<file path="src/rtl/an_codes_pkg.sv">
// Shared definitions for the AN-code encoder/decoder family: default code
// parameters, the encoder state encoding and the codeword width check.
package an_codes_pkg;

  localparam int AN_A    = 13;
  localparam int AN_N_W  = 8;
  localparam int AN_CW_W = 12;

  typedef enum logic [1:0] {
    IDLE = 2'd0,
    MUL  = 2'd1,
    DONE = 2'd2
  } an_state_e;

  // True when the largest codeword A*(2^N_W-1) fits in CW_W bits.
  function automatic bit an_fits(input int a, input int n_w, input int cw_w);
    longint max_code;
    longint limit;
    max_code = longint'(a) * ((longint'(1) << n_w) - longint'(1));
    limit    = longint'(1) << cw_w;
    return max_code < limit;
  endfunction

endpackage

</file>
<file path="src/rtl/an_shift_add_mul.sv">
// Serial shift-add multiplier: product = A * din, one multiplier bit per
// cycle, exactly N_W iterations after start; done pulses for one cycle.
module an_shift_add_mul
  import an_codes_pkg::*;
#(
  parameter int A    = AN_A,
  parameter int N_W  = AN_N_W,
  parameter int CW_W = AN_CW_W
) (
  input  logic            clk,
  input  logic            rst,
  input  logic            start,
  input  logic [N_W-1:0]  din,
  output logic            done,
  output logic [CW_W-1:0] product
);

  localparam int CNT_W = (N_W > 1) ? $clog2(N_W) : 1;
  localparam logic [CNT_W-1:0] CNT_LAST   = CNT_W'(N_W - 1);
  localparam logic [CW_W-1:0]  MCAND_INIT = CW_W'(A);

  logic [N_W-1:0]  sreg_q,  sreg_d;
  logic [CW_W-1:0] acc_q,   acc_d;
  logic [CW_W-1:0] mcand_q, mcand_d;
  logic [CNT_W-1:0] cnt_q,  cnt_d;
  logic            run_q,   run_d;
  logic            done_q,  done_d;

  always_comb begin
    sreg_d  = sreg_q;
    acc_d   = acc_q;
    mcand_d = mcand_q;
    cnt_d   = cnt_q;
    run_d   = run_q;
    done_d  = 1'b0;
    if (start) begin
      sreg_d  = din;
      acc_d   = '0;
      mcand_d = MCAND_INIT;
      cnt_d   = '0;
      run_d   = 1'b1;
    end else if (run_q) begin
      // Truncation is safe: the width check guarantees no carry out.
      if (sreg_q[0]) begin
        acc_d = acc_q + mcand_q;
      end
      sreg_d  = sreg_q >> 1;
      mcand_d = mcand_q << 1;
      cnt_d   = cnt_q + CNT_W'(1);
      if (cnt_q == CNT_LAST) begin
        run_d  = 1'b0;
        done_d = 1'b1;
      end
    end
  end

  always_ff @(posedge clk) begin
    if (rst) begin
      sreg_q  <= '0;
      acc_q   <= '0;
      mcand_q <= '0;
      cnt_q   <= '0;
      run_q   <= 1'b0;
      done_q  <= 1'b0;
    end else begin
      sreg_q  <= sreg_d;
      acc_q   <= acc_d;
      mcand_q <= mcand_d;
      cnt_q   <= cnt_d;
      run_q   <= run_d;
      done_q  <= done_d;
    end
  end

  assign done    = done_q;
  assign product = acc_q;

endmodule

</file>
<file path="src/rtl/an_encoder_serial.sv">
// AN-code encoder: out_code = A*in_data via a serial multiplier, with
// valid/ready on both sides. Optional bit-flip injection: AN_ERR_INJECT_EN.
module an_encoder_serial
  import an_codes_pkg::*;
#(
  parameter int A    = AN_A,
  parameter int N_W  = AN_N_W,
  parameter int CW_W = AN_CW_W
) (
  input  logic                    clk,
  input  logic                    rst,
  input  logic                    in_valid,
  output logic                    in_ready,
  input  logic [N_W-1:0]          in_data,
`ifdef AN_ERR_INJECT_EN
  input  logic                    inj_en,
  input  logic [$clog2(CW_W)-1:0] inj_bit,
`endif
  output logic                    out_valid,
  input  logic                    out_ready,
  output logic [CW_W-1:0]         out_code,
  output logic                    busy
);

  localparam logic [1:0] S_IDLE = IDLE;
  localparam logic [1:0] S_MUL  = MUL;
  localparam logic [1:0] S_DONE = DONE;

  if (!an_fits(A, N_W, CW_W)) begin : g_bad_width
    $error("an_encoder_serial: A*(2^N_W-1) does not fit in CW_W bits");
  end
  if ((A < 3) || ((A % 2) == 0)) begin : g_bad_a
    $error("an_encoder_serial: A must be odd and at least 3");
  end

  logic [1:0]      state_q, state_d;
  logic [CW_W-1:0] out_code_q, out_code_d;
  logic            accept;
  logic            mul_done;
  logic [CW_W-1:0] mul_product;
  logic [CW_W-1:0] flip_mask;

  assign accept = (state_q == S_IDLE) && in_valid;

  an_shift_add_mul #(
    .A    (A),
    .N_W  (N_W),
    .CW_W (CW_W)
  ) u_mul (
    .clk     (clk),
    .rst     (rst),
    .start   (accept),
    .din     (in_data),
    .done    (mul_done),
    .product (mul_product)
  );

`ifdef AN_ERR_INJECT_EN
  localparam int INJ_W = $clog2(CW_W);

  logic             inj_en_q,  inj_en_d;
  logic [INJ_W-1:0] inj_bit_q, inj_bit_d;

  // Out-of-range bit positions select no flip rather than wrapping.
  function automatic logic [CW_W-1:0] inj_mask(input logic en,
                                               input logic [INJ_W-1:0] pos);
    if (en && (int'(pos) < CW_W)) begin
      return CW_W'(1) << pos;
    end
    return '0;
  endfunction

  always_comb begin
    inj_en_d  = inj_en_q;
    inj_bit_d = inj_bit_q;
    if (accept) begin
      inj_en_d  = inj_en;
      inj_bit_d = inj_bit;
    end
  end

  always_ff @(posedge clk) begin
    if (rst) begin
      inj_en_q  <= 1'b0;
      inj_bit_q <= '0;
    end else begin
      inj_en_q  <= inj_en_d;
      inj_bit_q <= inj_bit_d;
    end
  end

  assign flip_mask = inj_mask(inj_en_q, inj_bit_q);
`else
  assign flip_mask = '0;
`endif

  always_comb begin
    state_d    = state_q;
    out_code_d = out_code_q;
    case (state_q)
      S_IDLE: begin
        if (in_valid) begin
          state_d = S_MUL;
        end
      end
      S_MUL: begin
        if (mul_done) begin
          state_d    = S_DONE;
          out_code_d = mul_product ^ flip_mask;
        end
      end
      S_DONE: begin
        if (out_ready) begin
          state_d = S_IDLE;
        end
      end
      default: state_d = S_IDLE;
    endcase
  end

  always_ff @(posedge clk) begin
    if (rst) begin
      state_q    <= S_IDLE;
      out_code_q <= '0;
    end else begin
      state_q    <= state_d;
      out_code_q <= out_code_d;
    end
  end

  assign in_ready  = (state_q == S_IDLE);
  assign out_valid = (state_q == S_DONE);
  assign busy      = (state_q == S_MUL) || (state_q == S_DONE);
  assign out_code  = out_code_q;

endmodule

</file>
<file path="config.mk">
export PLATFORM = asap7
export DESIGN_NAME = an_encoder_serial
export DESIGN_NICKNAME = d
export VERILOG_FILES = /design/src/rtl/an_codes_pkg.sv /design/src/rtl/an_shift_add_mul.sv /design/src/rtl/an_encoder_serial.sv
export SDC_FILE = /design/constraint.sdc
export NUM_CORES = 1
export LEC_CHECK = 0
export BUFFER_PORTS_ARGS = -buffer_cell BUFx2_ASAP7_75t_R
export CAP_MARGIN = 5
export CELL_PAD_IN_SITES_DETAIL_PLACEMENT = 2
export CELL_PAD_IN_SITES_GLOBAL_PLACEMENT = 2
export CORE_MARGIN = 1
export CORE_UTILIZATION = 40
export CORNER = BC
export CTS_CLUSTER_DIAMETER = 8
export CTS_CLUSTER_SIZE = 14
export DETAILED_ROUTE_END_ITERATION = 16
export PLACE_DENSITY_LB_ADDON = 0.05
export SLEW_MARGIN = 10
export SYNTH_ARGS = -nofsm -noshare
export SYNTH_HDL_FRONTEND = slang
export SYNTH_SLANG_ARGS = --single-unit
</file>
<file path="constraint.sdc">
# times in ps, capacitances in fF
create_clock -name clk -period 255 [get_ports clk]
set_clock_uncertainty 15 [all_clocks]
set_input_delay 51 -clock clk [delete_from_list [all_inputs] [get_ports clk]]
set_output_delay 51 -clock clk [all_outputs]
set_load 1 [all_outputs]
</file>
<file path="asap7_excerpts/config.mk">
# Some lines of asap7/config.mk
# The design's config.mk overrides what is set with ?=.
export DONT_USE_CELLS          = *x1p*_ASAP7* *xp*_ASAP7*
export DONT_USE_CELLS          += SDF* ICG*
export IO_PLACER_H             ?= M4
export IO_PLACER_V             ?= M5
export MIN_ROUTING_LAYER       ?= M2
export MIN_CLK_ROUTING_LAYER   ?= M4
export MAX_ROUTING_LAYER       ?= M7
</file>
<file path="asap7_excerpts/tech.lef">
# Some lines of asap7/lef/asap7_tech_1x_201209.lef
LAYER M1
  TYPE ROUTING ;
  DIRECTION VERTICAL ;
  PITCH 0.036 ;
  WIDTH 0.018 ;
END M1
LAYER M2
  TYPE ROUTING ;
  DIRECTION HORIZONTAL ;
  WIDTH 0.018 ;
  PITCH 0.045 0.036 ;
END M2
LAYER M3
  TYPE ROUTING ;
  DIRECTION VERTICAL ;
  PITCH 0.036 ;
  WIDTH 0.018 ;
END M3
LAYER M4
  TYPE ROUTING ;
  DIRECTION HORIZONTAL ;
  PITCH 0.048 ;
  WIDTH 0.024 ;
END M4
LAYER M5
  TYPE ROUTING ;
  DIRECTION VERTICAL ;
  PITCH 0.048 ;
  WIDTH 0.024 ;
END M5
LAYER M6
  TYPE ROUTING ;
  DIRECTION HORIZONTAL ;
  PITCH 0.064 ;
  WIDTH 0.032 ;
END M6
LAYER M7
  TYPE ROUTING ;
  DIRECTION VERTICAL ;
  PITCH 0.064 ;
  WIDTH 0.032 ;
  TYPE ROUTING ;
  DIRECTION VERTICAL ;
END M7
# Some lines of asap7/lef/asap7sc7p5t_28_R_1x_220121a.lef
SITE asap7sc7p5t
  CLASS CORE ;
  SIZE 0.054 BY 0.270 ;
END asap7sc7p5t
</file>
<file path="asap7_excerpts/setRC.tcl">
# Some lines of asap7/setRC.tcl
# kohm/um and fF/um, for estimates until the routed wires are extracted.
set_layer_rc -layer M2 -resistance 4.62311E-02 -capacitance 1.84542E-01
set_layer_rc -layer M3 -resistance 3.63251E-02 -capacitance 1.53955E-01
set_layer_rc -layer M4 -resistance 2.03083E-02 -capacitance 1.89434E-01
set_layer_rc -layer M5 -resistance 1.93005E-02 -capacitance 1.71593E-01
set_layer_rc -layer M6 -resistance 1.18619E-02 -capacitance 1.76146E-01
set_layer_rc -layer M7 -resistance 1.25311E-02 -capacitance 1.47030E-01
set_wire_rc -signal -resistance 3.23151E-02 -capacitance 1.73323E-01
set_wire_rc -clock -resistance 5.13971E-02 -capacitance 1.44549E-01
</file>
<file path="asap7_excerpts/cells.lib">
/* Excerpt of the cell library that the flow read, with its values unchanged. It holds, for a
   selection of cell families, the type with the most total area after synthesis of the first run.
   It also covers part of the worst setup path after layout of the first run. Delay tables are given
   for some arcs of that path. Of an arc's conditions, only those that set its delay on the path are
   kept. Further tables are examples, with their first few index points only. Units and nominal
   conditions, the same in each file, are given once. Everything else is left out. */
/* asap7/lib/NLDM/asap7sc7p5t_OA_RVT_FF_nldm_211120.lib.gz */
library (asap7sc7p5t_OA_RVT_FF_nldm_211120) {
  delay_model : table_lookup;
  capacitive_load_unit (1,ff);
  leakage_power_unit : "1pW";
  time_unit : "1ps";
  voltage_unit : "1V";
  input_threshold_pct_fall : 50;
  input_threshold_pct_rise : 50;
  nom_temperature : 0;
  nom_voltage : 0.77;
  output_threshold_pct_fall : 50;
  output_threshold_pct_rise : 50;
  slew_lower_threshold_pct_fall : 10;
  slew_lower_threshold_pct_rise : 10;
  slew_upper_threshold_pct_fall : 90;
  slew_upper_threshold_pct_rise : 90;
  operating_conditions (PVT_0P77V_0C) {
    process : 1;
    temperature : 0;
    voltage : 0.77;
  }
  lu_table_template (delay_template_7x7_x1) {
    variable_1 : input_net_transition;
    variable_2 : total_output_net_capacitance;
  }
  cell (OA211x2_ASAP7_75t_R) {
    area : 0.11664;
    leakage_power () {
      value : 109.87;
    }
    pin (Y) {
      direction : output;
      function : "(A1 * B * C) + (A2 * B * C)";
      max_capacitance : 92.16;
    }
    pin (A1) {
      direction : input;
      capacitance : 0.541166;
    }
    pin (A2) {
      direction : input;
      capacitance : 0.570419;
    }
    pin (B) {
      direction : input;
      capacitance : 0.437017;
    }
    pin (C) {
      direction : input;
      capacitance : 0.447261;
    }
  }
  cell (OAI21x1_ASAP7_75t_R) {
    area : 0.11664;
    pin (Y) {
      direction : output;
      function : "(!A1 * !A2) + (!B)";
      max_capacitance : 46.08;
      timing () {
        related_pin : "A2";
        timing_sense : negative_unate;
        timing_type : combinational;
        cell_rise (delay_template_7x7_x1) {
          index_1 ("5, 10, 20, 40, 80, 160, 320");
          index_2 ("0.72, 1.44, 2.88, 5.76, 11.52, 23.04, 46.08");
          values ( \
            "7.62249, 9.5004, 13.1941, 20.5259, 35.1274, 64.3086, 122.646", \
            "8.79694, 10.7015, 14.4116, 21.754, 36.3768, 65.5727, 123.861", \
            "10.6223, 12.7978, 16.8088, 24.1873, 38.8103, 68.0325, 126.366", \
            "13.2696, 15.9262, 20.5735, 28.794, 43.4584, 72.717, 131.206", \
            "17.2274, 20.5181, 26.2519, 36.0986, 52.9224, 82.4706, 140.835", \
            "23.354, 27.4966, 34.5892, 46.7621, 66.4664, 100.974, 160.968", \
            "32.9131, 38.2257, 47.4283, 62.7154, 87.3468, 128.026, 197.173" \
          );
        }
      }
    }
    pin (A1) {
      direction : input;
      capacitance : 1.23921;
    }
    pin (A2) {
      direction : input;
      capacitance : 1.07892;
    }
    pin (B) {
      direction : input;
      capacitance : 1.37889;
    }
  }
}
/* asap7/lib/NLDM/asap7sc7p5t_SIMPLE_RVT_FF_nldm_211120.lib.gz */
library (asap7sc7p5t_SIMPLE_RVT_FF_nldm_250407) {
  lu_table_template (delay_template_7x7) {
    variable_1 : input_net_transition;
    variable_2 : total_output_net_capacitance;
  }
  cell (AND2x2_ASAP7_75t_R) {
    area : 0.08748;
    cell_leakage_power : 91.3895;
    leakage_power () {
      value : 91.3895;
    }
    pin (Y) {
      direction : output;
      function : "(A * B)";
      max_capacitance : 92.16;
    }
    pin (A) {
      direction : input;
      capacitance : 0.565527;
    }
    pin (B) {
      direction : input;
      capacitance : 0.577011;
    }
  }
  cell (MAJx2_ASAP7_75t_R) {
    area : 0.13122;
    pin (Y) {
      direction : output;
      function : "(A * B) + (A * C) + (B * C)";
      max_capacitance : 92.16;
      timing () {
        related_pin : "C";
        timing_sense : positive_unate;
        timing_type : combinational;
        when : "(A * !B)";
        cell_rise (delay_template_7x7) {
          index_1 ("5, 10, 20, 40, 80, 160, 320");
          index_2 ("1.44, 2.88, 5.76, 11.52, 23.04, 46.08, 92.16");
          values ( \
            "17.1537, 19.7419, 24.1581, 32.1533, 47.51, 77.9558, 138.705", \
            "18.2485, 20.8352, 25.2554, 33.2554, 48.6157, 79.0622, 139.815", \
            "20.1717, 22.7621, 27.18, 35.1827, 50.5486, 80.9877, 141.749", \
            "23.0946, 25.7364, 30.2163, 38.2822, 53.6787, 84.1276, 144.905", \
            "27.2113, 29.942, 34.5037, 42.6272, 58.0876, 88.5768, 149.359", \
            "32.2836, 35.1887, 39.9032, 48.157, 63.6137, 94.1578, 154.992", \
            "38.1136, 41.3925, 46.5212, 54.9882, 70.6203, 101.191, 162.034" \
          );
        }
      }
    }
    pin (A) {
      direction : input;
      capacitance : 0.660089;
    }
    pin (B) {
      direction : input;
      capacitance : 1.2507;
    }
    pin (C) {
      direction : input;
      capacitance : 1.07706;
    }
  }
  cell (NAND2x1_ASAP7_75t_R) {
    area : 0.08748;
    cell_leakage_power : 73.0228;
    leakage_power () {
      value : 73.0228;
    }
    pin (Y) {
      direction : output;
      function : "(!A) + (!B)";
      max_capacitance : 46.08;
    }
    pin (A) {
      direction : input;
      capacitance : 1.07898;
    }
    pin (B) {
      direction : input;
      capacitance : 1.08055;
    }
  }
}
/* asap7/lib/NLDM/asap7sc7p5t_SEQ_RVT_FF_nldm_220123.lib */
library (asap7sc7p5t_SEQ_RVT_FF_nldm_220123) {
  lu_table_template (delay_template_7x7) {
    variable_1 : input_net_transition;
    variable_2 : total_output_net_capacitance;
  }
  power_lut_template (passive_power_template_7x1) {
    variable_1 : input_transition_time;
  }
  cell (DFFHQNx1_ASAP7_75t_R) {
    area : 0.2916;
    leakage_power () {
      value : 150.698;
    }
    pin (QN) {
      direction : output;
      function : "IQN";
      max_capacitance : 46.08;
      timing () {
        related_pin : "CLK";
        timing_sense : non_unate;
        timing_type : rising_edge;
        cell_rise (delay_template_7x7) {
          index_1 ("5, 10, 20, 40, 80, 160, 320");
          index_2 ("0.72, 1.44, 2.88, 5.76, 11.52, 23.04, 46.08");
          values ( \
            "33.7549, 37.0862, 42.5329, 51.6495, 67.6078, 98.0141, 158.312", \
            "35.3278, 38.6193, 44.0722, 53.2093, 69.1807, 99.5755, 159.863", \
            "37.8917, 41.225, 46.6707, 55.7888, 71.7458, 102.15, 162.447", \
            "41.5975, 44.9369, 50.3807, 59.4977, 75.4545, 105.863, 166.15", \
            "46.4214, 49.7606, 55.2055, 64.3239, 80.2705, 110.691, 170.977", \
            "52.6827, 56.0193, 61.4665, 70.5944, 86.5556, 116.977, 177.287", \
            "60.1412, 63.481, 68.9239, 78.0464, 94.0076, 124.42, 184.711" \
          );
        }
      }
    }
    pin (CLK) {
      direction : input;
      capacitance : 0.52201;
      internal_power () {
        when : "(!D * !QN)";
        fall_power (passive_power_template_7x1) {
          index_1 ("5, 10, 20");
          values ( \
            "0.729938, 0.724046, 0.718802" \
          );
        }
      }
    }
    pin (D) {
      direction : input;
      capacitance : 0.62135;
    }
    ff (IQN,IQNN) {
      clocked_on : "CLK";
      next_state : "!D";
    }
  }
}
</file>
After elaboration in Yosys (flattened, before gate mapping)
Index checks and enable logic that the tools add are counted.
Storage, ports and cells
  bits in registers: 51
  output and inout bits: 15
  word-level logic and storage cells: 39
Cells by class
  add/subtract/negate cells: 2
  equal/unequal tests: 6
  mux-type cells: 12
  bitwise logic cells: 1
  reductions and logical operators: 9
Operators with widths (count)
  $mux W8: 2
  $add A12 B12 Y12: 1
  $mux W4: 2
  $mux W2: 3
  $pmux W2 S3: 1
  $mux W1: 4
  $ne A2 B1 Y1 const B: 2
  $reduce_and A2 Y1: 2
  $add A3 B1 Y3 const B: 1
  $eq A3 B3 Y1 const B: 1
  $reduce_and A3 Y1: 1
  $reduce_or A3 Y1: 1
  $eq A2 B1 Y1 const B: 1
  $eq A2 B2 Y1 const B: 1
  $logic_not A2 Y1: 1
  $ne A2 B2 Y1 const B: 1
  $reduce_bool A2 Y1: 1
  $reduce_or A2 Y1: 1
  $logic_and A1 B1 Y1: 1
  $logic_or A1 B1 Y1: 1
  $not A1 Y1: 1

Logic depth before layout (Yosys ltp)
Gate-level depths: netlist of the first run.
  depth in word-level cells: 4
  mapped depth: 9

Cells and area by module
From an unflattened synthesis of the first run, not the netlist that was laid out.
Second synthesis, totals
  cells, all modules: 339
  area total of the unflattened synthesis: 42.865 um^2
By module, submodules not included
  an_shift_add_mul: instances 1, cells each 257, area each 32.528 um^2, seq. area each 10.789 um^2
  an_encoder_serial: instances 1, cells each 82, area each 10.337 um^2, seq. area each 4.082 um^2

Worst setup path before layout of the first run
OpenSTA, ideal clock, no wires.
  path type: register to register
  start: reg u_mul.acc_q[0] (netlist: u_mul.product[0])
  end: reg u_mul.acc_q[6] (netlist: u_mul.product[6])
  library setup time: 15.3 ps
  arrival time: 203.7 ps
  slack: 21.0 ps
  cell stages (with the launch flop): 9
  cells stage by stage: DFFHQNx1 NOR2x1 FAx1 MAJx2 MAJx2 OA21x2 XNOR2x2 OAI21x1 AND3x1
Between the ends
  cells in the longest elaborated chain, start to end: 1
RTL lines
  start: declaration: line an_shift_add_mul.sv:23  | logic [CW_W-1:0] acc_q, acc_d;
  start signal: assignment: line an_shift_add_mul.sv:60  | acc_q <= '0;
  start signal: assignment: line an_shift_add_mul.sv:67  | acc_q <= acc_d;
  $add A12 B12 Y12: line an_shift_add_mul.sv:45  | acc_d = acc_q + mcand_q;
Every way passes these cells.
A chain may end at the register's enable or synchronous reset.

Worst setup path in the final report of the first run
  start: reg u_mul.acc_q[1] (netlist: u_mul.product[1])
  end: reg u_mul.acc_q[6] (netlist: u_mul.product[6])
Same word-level chain as after synthesis.

Cells and area after synthesis of the first run, for the excerpt's cell types
Cells by type
  DFFHQNx1: count 51, area of all instances 14.872 um^2
  NAND2x1: count 43, area of all instances 3.762 um^2
  OA211x2: count 32, area of all instances 3.732 um^2
  AND2x2: count 18, area of all instances 1.575 um^2
  OAI21x1: count 10, area of all instances 1.166 um^2
  MAJx2: count 7, area of all instances 0.919 um^2
  types not in the excerpt (27): count 167, area of all instances 16.213 um^2
  total: count 328, area of all instances 42.238 um^2

Cell delays on the worst setup path of the routed design of the first run
With extracted wires. A load is pins plus wire; the timer also models wire resistance, so a delay can differ from the table's value at that load.
Launch
  path type: register to register
  launch clock arrival: 41.9 ps
Arcs
  DFFHQNx1: arc CLK->QN, transitions rise->rise, input wire delay 0.0 ps, input transition 33.2 ps, output load 3.22 fF, arc delay 50.1 ps
  INVx1: arc A->Y, transitions rise->fall, input wire delay 0.2 ps, input transition 28.3 ps, output load 2.78 fF, arc delay 15.7 ps
  FAx1: arc A->CON, transitions fall->rise, input wire delay 0.1 ps, input transition 20.2 ps, output load 2.21 fF, arc delay 25.7 ps
  MAJx2: arc C->Y, transitions rise->rise, input wire delay 0.2 ps, input transition 40.9 ps, output load 1.14 fF, arc delay 22.6 ps
  MAJx2: arc C->Y, transitions rise->rise, input wire delay 0.1 ps, input transition 8.4 ps, output load 3.40 fF, arc delay 21.0 ps
  OA21x2: arc A1->Y, transitions rise->rise, input wire delay 0.6 ps, input transition 15.4 ps, output load 2.42 fF, arc delay 20.4 ps
  XNOR2x2: arc B->Y, transitions rise->fall, input wire delay 0.2 ps, input transition 11.7 ps, output load 1.87 fF, arc delay 26.8 ps
  OAI21x1: arc A2->Y, transitions fall->rise, input wire delay 0.1 ps, input transition 9.8 ps, output load 0.76 fF, arc delay 8.8 ps
  AND3x1: arc C->Y, transitions rise->rise, input wire delay 0.1 ps, input transition 20.2 ps, output load 0.67 fF, arc delay 18.8 ps
End of the path
  arrival time: 253.6 ps
  required time: 274.1 ps
  slack: 20.5 ps

==> flow_summary.json, run 1 <==
{
  "clk_path_buf_depth": 2,
  "routedWlPerCell_microns": 1.86,
  "use_m2_pct": 15.7,
  "r2r_cells": 8,
  "clkTransAtPathRegs_ps": 33,
  "mostFrequentLayoutCells": "DFFHQNx1 (51), NAND2x1 (43), INVx1 (34)",
  "clkSinkCount": 51,
  "grt_pass1_wl_microns": 1290,
  "cts_resized": 0,
  "ys_ff_latch": 51,
  "ys_seq_area_share_pct": 35.2,
  "synth.distinct_cells": 33,
  "regToRegSetupSlack_ps": 21,
  "p_sw_mw": 0.159,
  "tightest_slew_ps": 83.6,
  "crit_arrival_ps": 254,
  "worstHoldStart": "rst",
  "die_area_sq_um": 151,
  "crit_path_start": "u_mul.product[1]",
  "postRouteAntennaNets": 0,
  "cp-start-kind": "register",
  "grt_setup_unrepaired": "no",
  "critPathCapture": "u_mul.product[6]",
  "p_clk_share_pct": 27.1,
  "switching_share_pct": 27.0,
  "grt_overflow": 0,
  "finalCriticalPeriod_ps": 234,
  "start_util_pct": 41.4,
  "slew_headroom_pct": 73.9,
  "post-cts-setup-buffer-count": 0,
  "syn_area_sq_um": 42.2,
  "die_w_microns": 12.3,
  "worstPathMaxFanout": 4,
  "layout_commonest_cell": "DFFHQNx1",
  "place.gp.congestion": 0.537,
  "power_frac_seq_pct": 56.0,
  "synth_flop_cell": "DFFHQNx1",
  "cts_root_buf": "BUFx2",
  "port_buffers": 26,
  "die_h_microns": 12.3,
  "hold_viol_final": 0,
  "dp_hpwl_microns": 597,
  "io_pins": 27,
  "grt_util_all_layers_pct": 6.61,
  "reg2reg_to": "u_mul.product[6]",
  "viasPerCell": 6.56,
  "slew_violations": 0,
  "grt_pass1_vias": 2720,
  "async_reset_ff_share_pct": 0,
  "clk_latency_ps": 43,
  "busiest_layer": "M2",
  "nFillCells": 678,
  "dp_cells": 415,
  "nNetsFinal": 361,
  "wl_microns": 783,
  "drcViolationCount": 0,
  "ctsHoldBuffers": 0,
  "row_count": 37,
  "cp.required_ps": 274,
  "post_route_cells_drive_above_1_share_pct": 40.5,
  "syn_area_per_cell_sq_um": 0.129,
  "use_m4_pct": 1.60,
  "grt_start_max_net_pins": 26,
  "vias": 2770,
  "period_share_pct": 92.0,
  "cts_buffers": 5,
  "antenna_cells": 0,
  "cts_tree": "built",
  "tns_ps": 0,
  "finalNonFillerCells": 422,
  "ir_worst_vdd_mv": 3.28,
  "internal-power_mw": 0.431,
  "first_pass_iters": 3,
  "core-area_sq_um": 102,
  "cap_violations": 0,
  "path_class": "reg -> reg",
  "cts_max_level": 2,
  "synth_warnings": 1,
  "setup_viol": 0,
  "syn2layout_area_growth_pct": 8.42,
  "run_status": "completed",
  "r2r_start": "u_mul.product[1]",
  "leakage_nw": 31.0,
  "clock.fmax_mhz": 4260,
  "powerDensity_nw_per_um2": 12900,
  "synth_fp_nets": 341,
  "drt_iter0_markers": 64,
  "hp-class": "in -> reg",
  "use_m3_pct": 13.2,
  "synthCells": 328,
  "p_comb_share_pct": 17.0,
  "critPathCaptureType": "register"
}
## worst min-delay path by stage
| stage | endpoint | slack [ps] | cells past startpoint |
|---|---|---|---|
| floorplan | u_mul.sreg_q[7] | 30 | 2 |
| global placement | u_mul.sreg_q[7] | 32 | 2 |
| detailed placement | u_mul.sreg_q[7] | 32 | 2 |
| global route | u_mul.sreg_q[7] | 4 | 2 |
| CTS | u_mul.mcand_q[3] | 4 | 2 |
| finish | u_mul.mcand_q[3] | 5 | 2 |
## critical path: stages, from the launching register on
cell and delay, ps:
DFFHQNx1 50, INVx1 16, FAx1 26, MAJx2 23, MAJx2 21, OA21x2 20, XNOR2x2 27, OAI21x1 9
AND3x1 19
## sequential cells by signal, summed over array words and instances (netlist names)
register,cells
out_code,12
u_mul.mcand_q,12
u_mul.product,12
u_mul.sreg_q,8
u_mul.cnt_q,3
state_q,2
u_mul.done,1
u_mul.run_q,1
## stage by stage
stage,power (mW),utilization (%),hold WS [ps],worst slack (ps),instance area (sq um)
floorplan,0.430,-,30.0,21.0,42.2
global placement,0.442,44.2,31.5,24.2,45.1
detailed placement,0.443,44.2,32.2,21.9,45.1
CTS,0.596,44.9,3.66,20.4,45.8
global route,0.610,44.9,3.57,11.0,45.8
finish,0.590,44.9,5.06,20.5,45.8
## per-layer routing
layer / routed length [microns] / part of all wire [%]
M2: 352 / 45
M3: 382 / 49
M5: 17 / 2.2
M7: 0 / 0
M6: 0 / 0
M4: 30 / 3.8
## layout make-up
class / instances / area, sq um / share of cell area [%]
multi-input combinational: 215 / 23.4 / 51.0
clock buffer: 7 / 0.714 / 1.56
timing repair buffer: 41 / 3.21 / 7.00
tap: 74 / 2.16 / 4.71
sequential: 51 / 14.9 / 32.5
inverter: 34 / 1.49 / 3.25
## kinds of logic (layout without fill, tap and decap cells)
kind of cell | count (synthesis) | in the layout | share of synthesized area (%)
AND/OR/NAND/NOR | 114 | 114 | 24.3
AO/OA/AOI/OAI | 72 | 72 | 20.2
flip-flops | 51 | 51 | 35.2
XOR/XNOR | 21 | 21 | 8.18
buffers and inverters | 62 | 82 | 9.49
adder cells (fa/ha/maj) | 8 | 8 | 2.66
## cells in the mapped netlist, types with 4 or more instances
cell type / instances / share of area, %
XNOR2x1: 6 / 2.5
OA211x2: 32 / 8.8
OA21x2: 5 / 1.2
XNOR2x2: 8 / 3.0
INVx1: 34 / 3.5
AO21x1: 12 / 2.5
XOR2x2: 7 / 2.7
AND2x2: 18 / 3.7
AOI21x1: 4 / 1.1
MAJx2: 7 / 2.2
OAI21x1: 10 / 2.8
NAND2x1: 43 / 8.9
OR3x1: 15 / 3.1
OR4x1: 4 / 0.97
BUFx3: 4 / 0.83
DFFHQNx1: 51 / 35
AND3x1: 15 / 3.1
OR2x2: 9 / 1.9
NOR2x1: 5 / 1.0
BUFx6f: 4 / 1.4
BUFx2: 17 / 2.9
## power groups by stage
stage | sequential [mW] | clock (mW) | combinational [mW]
final | 0.330 | 0.160 | 0.100
after global routing | 0.332 | 0.172 | 0.106
after CTS | 0.331 | 0.164 | 0.101
after detailed placement | 0.342 | 0 | 0.101
after global placement | 0.342 | 0 | 0.100
after floorplan | 0.336 | 0 | 0.0940
Note: power is estimated with default switching activity, not from simulation.
==> inputs of run 2 (changes only) <==
--- a/config.mk
+++ b/config.mk
@@ -12,3 +12,3 @@
 export CORE_MARGIN = 1
-export CORE_UTILIZATION = 40
+export CORE_UTILIZATION = 43
 export CORNER = BC
==> constraint.sdc (replaced) <==
# times in ps, capacitances in fF
create_clock -name clk -period 280 [get_ports clk]
set_clock_uncertainty 15 [all_clocks]
set_input_delay 28 -clock clk [delete_from_list [all_inputs] [get_ports clk]]
set_output_delay 28 -clock clk [all_outputs]
set_load 1 [all_outputs]
==> run 2 against run 1 <==
  * Non-clock buffer count is 5 higher
  * Critical endpoint unchanged
  * Largest cell class unchanged
  * Sequential cell count did not move
  * Clock power shrank 16%
  * Sequential share of layout area down 0.11 points
==> flow_summary.json, run 2 (synthesized netlist as in run 1, its figures left out) <==
{
  "io_pins": 27,
  "clk_latency_ps": 44,
  "holdPathEnd": "u_mul.sreg_q[2]",
  "clk_path_buf_depth": 2,
  "core-area_sq_um": 96.1,
  "place.gp.congestion": 0.533,
  "critPathCaptureType": "register",
  "drcViolationCount": 0,
  "cts_buffers": 5,
  "grt_start_max_net_pins": 25,
  "use_m2_pct": 15.4,
  "leakage_nw": 30.6,
  "holdPathStages": 4,
  "die_h_microns": 11.9,
  "tns_ps": 0,
  "layout_commonest_cell": "DFFHQNx1",
  "routedWlPerCell_microns": 1.92,
  "regToRegSetupSlack_ps": 35,
  "regArea_sq_um": 14.9,
  "tightest_slew_ps": 111,
  "hp-class": "in -> reg",
  "cts_resized": 0,
  "nFillCells": 647,
  "powerDensity_nw_per_um2": 11500,
  "port_buffers": 26,
  "cp-start-kind": "register",
  "postRouteAntennaNets": 0,
  "r2r_start": "u_mul.mcand_q[0]",
  "path_class": "reg -> reg",
  "setup_viol": 0,
  "multi_input_area_sq_um": 23.4,
  "drt_iter0_markers": 21,
  "die_area_sq_um": 142,
  "first_pass_iters": 3,
  "cts_tree": "built",
  "post_route_cells_drive_above_1_share_pct": 41.5,
  "run_status": "completed",
  "vias": 2812,
  "cp.required_ps": 300,
  "grt_setup_unrepaired": "no",
  "antenna_cells": 0,
  "wl_microns": 817,
  "wl_m2_microns": 317,
  "dp_hpwl_microns": 594,
  "dr_wl_m4_microns": 38,
  "syn2layout_area_growth_pct": 8.80,
  "hold_viol_final": 0,
  "grt_util_all_layers_pct": 7.54,
  "die_w_microns": 11.9,
  "clkSinkCount": 51,
  "period_share_pct": 87.4,
  "grt_pass1_wl_microns": 1340,
  "grt_overflow": 0,
  "ir_worst_vdd_mv": 3.19,
  "viasPerCell": 6.60,
  "reg2reg_to": "u_mul.product[6]",
  "use_m3_pct": 16.7,
  "slew_violations": 0,
  "grt_pass1_vias": 2858,
  "mostFrequentLayoutCells": "DFFHQNx1 (51), BUFx2 (44), NAND2x1 (43)",
  "holdWs_ps": 4.30,
  "clkTransAtPathRegs_ps": 33,
  "worstPathMaxFanout": 6,
  "r2r_cells": 8,
  "slew_headroom_pct": 65.3,
  "row_count": 36,
  "cap_violations": 0,
  "nNetsFinal": 366,
  "cts_root_buf": "BUFx2",
  "clock.fmax_mhz": 4090,
  "cts_max_level": 2,
  "start_util_pct": 44.0,
  "wl_m3_microns": 436,
  "busiest_layer": "M3",
  "crit_arrival_ps": 265,
  "finalCriticalPeriod_ps": 245,
  "worstHoldStart": "in_data[2]",
  "use_m4_pct": 2.23
}
==> run 2: cell types whose count changed in the layout (fill, tap and decap cells not counted) <==
cell    change
BUFx12      -1
BUFx2      +13
BUFx3       -7
BUFx4f      +1
==> run 2: metrics by stage <==
step | utilization (%) | area, sq um | setup slack (ps) | power [mW] | cells
detailed placement | 46.2 | 44.4 | 36.2 | 0.401 | 406
CTS | 47.8 | 46.0 | 35.3 | 0.533 | 426
floorplan | - | 42.2 | 46.0 | 0.392 | 328
global route | 47.8 | 46.0 | 28.4 | 0.544 | 426
global placement | 46.2 | 44.4 | 38.4 | 0.400 | 406
finish | 47.8 | 46.0 | 35.3 | 0.528 | 426
==> run 2: cell type report <==
type                    instances  area share (%)
inverters                      34            3.24
repair buffers                 46            7.55
clock buffers                   8            1.46
flip-flops and latches         51            32.4
multi-input cells             215            50.8
well taps                      72            4.57
==> run 2: critical path: stages (launching register included) <==
cell      delay (ps)
DFFHQNx1          59
NOR2x1            16
FAx1              27
MAJx2             23
MAJx2             21
OA21x2            20
XNOR2x2           27
OAI21x1            9
AND3x1            19
==> run 2: how the worst max path moves through the flow <==
| stage | startpoint | to | slack, ps | depth (start not counted) |
|---|---|---|---|---|
| after detailed placement | u_mul.mcand_q[0] | u_mul.product[6] | 36 | 8 |
| after floorplan | u_mul.product[0] | u_mul.product[6] | 46 | 8 |
| after CTS | u_mul.mcand_q[0] | u_mul.product[6] | 35 | 8 |
| final | u_mul.mcand_q[0] | u_mul.product[6] | 35 | 8 |
| after global placement | u_mul.mcand_q[0] | u_mul.product[6] | 38 | 8 |
| after global routing | u_mul.mcand_q[0] | u_mul.product[6] | 28 | 8 |
==> run 2: power breakdown <==
part	switching, mW	internal [mW]	total, mW	leakage [nW]
combinational	0.0411	0.0490	0.0902	21.8
clock	0.0885	0.0460	0.135	0.435
sequential	0.0160	0.287	0.303	8.34
==> run 2: metal layers <==
metal	vias up	share of wire, %
M4	27	4.7
M3	89	53
M1	1136	-
M2	1560	39
M6	0	0
M5	0	2.9
M7	-	0
==> run 2: repair_timing <==
item	in CTS	in global routing
hold buffers	12	0
setup buffers	0	0
setup endpoints to repair	0	0
hold endpoints to repair	11	0
==> inputs of run 3 (changes only) <==
Settings changed: CORE_ASPECT_RATIO set to 0.7.
==> run 3 against run 2 <==
  * Sequential power about the same
  * Register-to-register slack better by 3 ps
  * Critical path depth unchanged
  * Fmax up 1.5%
  * Cell count down 2.6%
  * Sequential share of layout area down 0.22 points
  * Critical endpoint unchanged
  * Largest power group unchanged
  * Highest routed layer unchanged
==> flow_summary.json, run 3 (synthesized netlist as in run 1, its figures left out) <==
{
  "finalCriticalPeriod_ps": 241,
  "cts_tree": "built",
  "crit_chain": "NOR2x1 > FAx1 > MAJx2 > MAJx2 > OA21x2 > XNOR2x2 > OAI21x1 > AND3x1",
  "cts_max_level": 2,
  "finalPower_mw": 0.600,
  "pre_cts_ws_ps": 37.9,
  "dp_hpwl_microns": 619,
  "setup_viol": 0,
  "holdWs_ps": 2.28,
  "postRouteAntennaNets": 0,
  "mostFrequentLayoutCells": "DFFHQNx1 (51), NAND2x1 (43), BUFx2 (38)",
  "wl_m3_microns": 389,
  "vias": 2892,
  "hp-class": "in -> reg",
  "die_w_microns": 13.8,
  "post_route_cells_drive_above_1_share_pct": 41.7,
  "die_area_sq_um": 142,
  "cts_root_buf": "BUFx4",
  "dp_cells": 395,
  "cpMostUsedCell": "MAJx2",
  "crit_path_start": "u_mul.product[0]",
  "cap_violations": 0,
  "drcViolationCount": 0,
  "wl_microns": 857,
  "viasPerCell": 6.97,
  "cts_resized": 0,
  "nNetsFinal": 367,
  "grt_overflow": 0,
  "top_layer": "M5",
  "die_h_microns": 10.3,
  "period_share_pct": 86.1,
  "critPathCaptureType": "register",
  "layout_commonest_cell": "DFFHQNx1",
  "first_pass_iters": 2,
  "cts_buffers": 5,
  "cp.required_ps": 303,
  "core-area_sq_um": 95.4,
  "slew_violations": 0,
  "hold_viol_final": 0,
  "finalNonFillerCells": 415,
  "leakage_nw": 31.4,
  "r2r_start": "u_mul.product[0]",
  "run_status": "completed",
  "cp-start-kind": "register",
  "drt_iter0_markers": 68,
  "clock.fmax_mhz": 4150,
  "antenna_cells": 0,
  "routedWlPerCell_microns": 2.07,
  "clk_latency_ps": 46,
  "tns_ps": 0,
  "crit_arrival_ps": 264,
  "worstPathMaxFanout": 5,
  "port_buffers": 26,
  "powerDensity_nw_per_um2": 13000,
  "grt_setup_unrepaired": "no",
  "ir_worst_vdd_mv": 4.78,
  "slew_headroom_pct": 65.0,
  "clkSinkCount": 51,
  "grt_start_max_net_pins": 25,
  "grt_pass1_vias": 2858,
  "clkTransAtPathRegs_ps": 25,
  "grt_util_all_layers_pct": 7.52,
  "tightest_slew_ps": 112,
  "wl_m2_microns": 404,
  "syn2layout_area_growth_pct": 9.56,
  "place.gp.congestion": 0.524,
  "row_count": 30,
  "setup_ws_ps": 38.8,
  "max_stage_delay_ps": 55,
  "io_pins": 27,
  "path_class": "reg -> reg",
  "grt_pass1_wl_microns": 1390,
  "dr_wl_m4_microns": 43,
  "clk_path_buf_depth": 2,
  "worst_path_max_delay_cell": "DFFHQNx1",
  "worstHoldStart": "in_data[2]",
  "start_util_pct": 44.3
}
==> run 3: path summary, 6_finish.rpt <==
kind	end	slack, ps	depth (start not counted)
max	u_mul.product[6]	39	8
min	u_mul.sreg_q[2]	2	4
max reg2reg	u_mul.product[6]	39	8
min reg2reg	u_mul.cnt_q[2]	34	2
==> run 3: metal layers <==
layer | vias up | track usage (%)
M1 | 1136 | -
M2 | 1640 | 18.5
M3 | 94 | 14.4
M4 | 22 | 2.13
M5 | 0 | 1.57
M6 | 0 | 0
M7 | - | 0
==> run 3: per-stage QoR <==
| step | utilization, % | area [sq um] |
|---|---|---|
| 4_1_cts | 48.5 | 46.3 |
| 5_1_grt | 48.5 | 46.3 |
| 6_report | 48.5 | 46.3 |
| 3_3_place_gp | 46.4 | 44.2 |
| 3_5_place_dp | 46.4 | 44.2 |
| 2_1_floorplan | - | 42.2 |
==> run 3: timing repair <==
item                      CTS  global route
hold endpoints to repair   11             0
hold buffers               12             0
setup buffers               0             0
==> run 3: critical path, delay by kind of cell (launching register included) <==
kind	cells	cell delay (ps)
fa+ha+maj	3	69
flops	1	55
simple gates	2	37
compound gates	2	29
xor+xnor	1	27
==> run 3: area by class of cell <==
cell class | instances | area, sq um
Fill cell | 628 | 49.1
Multi-Input combinational cell | 215 | 23.4
Sequential cell | 51 | 14.9
Timing Repair Buffer | 47 | 3.62
Tap cell | 60 | 1.75
Inverter | 34 | 1.49
Clock buffer | 6 | 0.948
Clock inverter | 2 | 0.248
==> run 3: where the power goes <==
| part | switching, mW | internal [mW] | total [mW] |
|---|---|---|---|
| clock | 0.106 | 0.0985 | 0.205 |
| sequential | 0.0152 | 0.287 | 0.302 |
| combinational | 0.0435 | 0.0499 | 0.0935 |
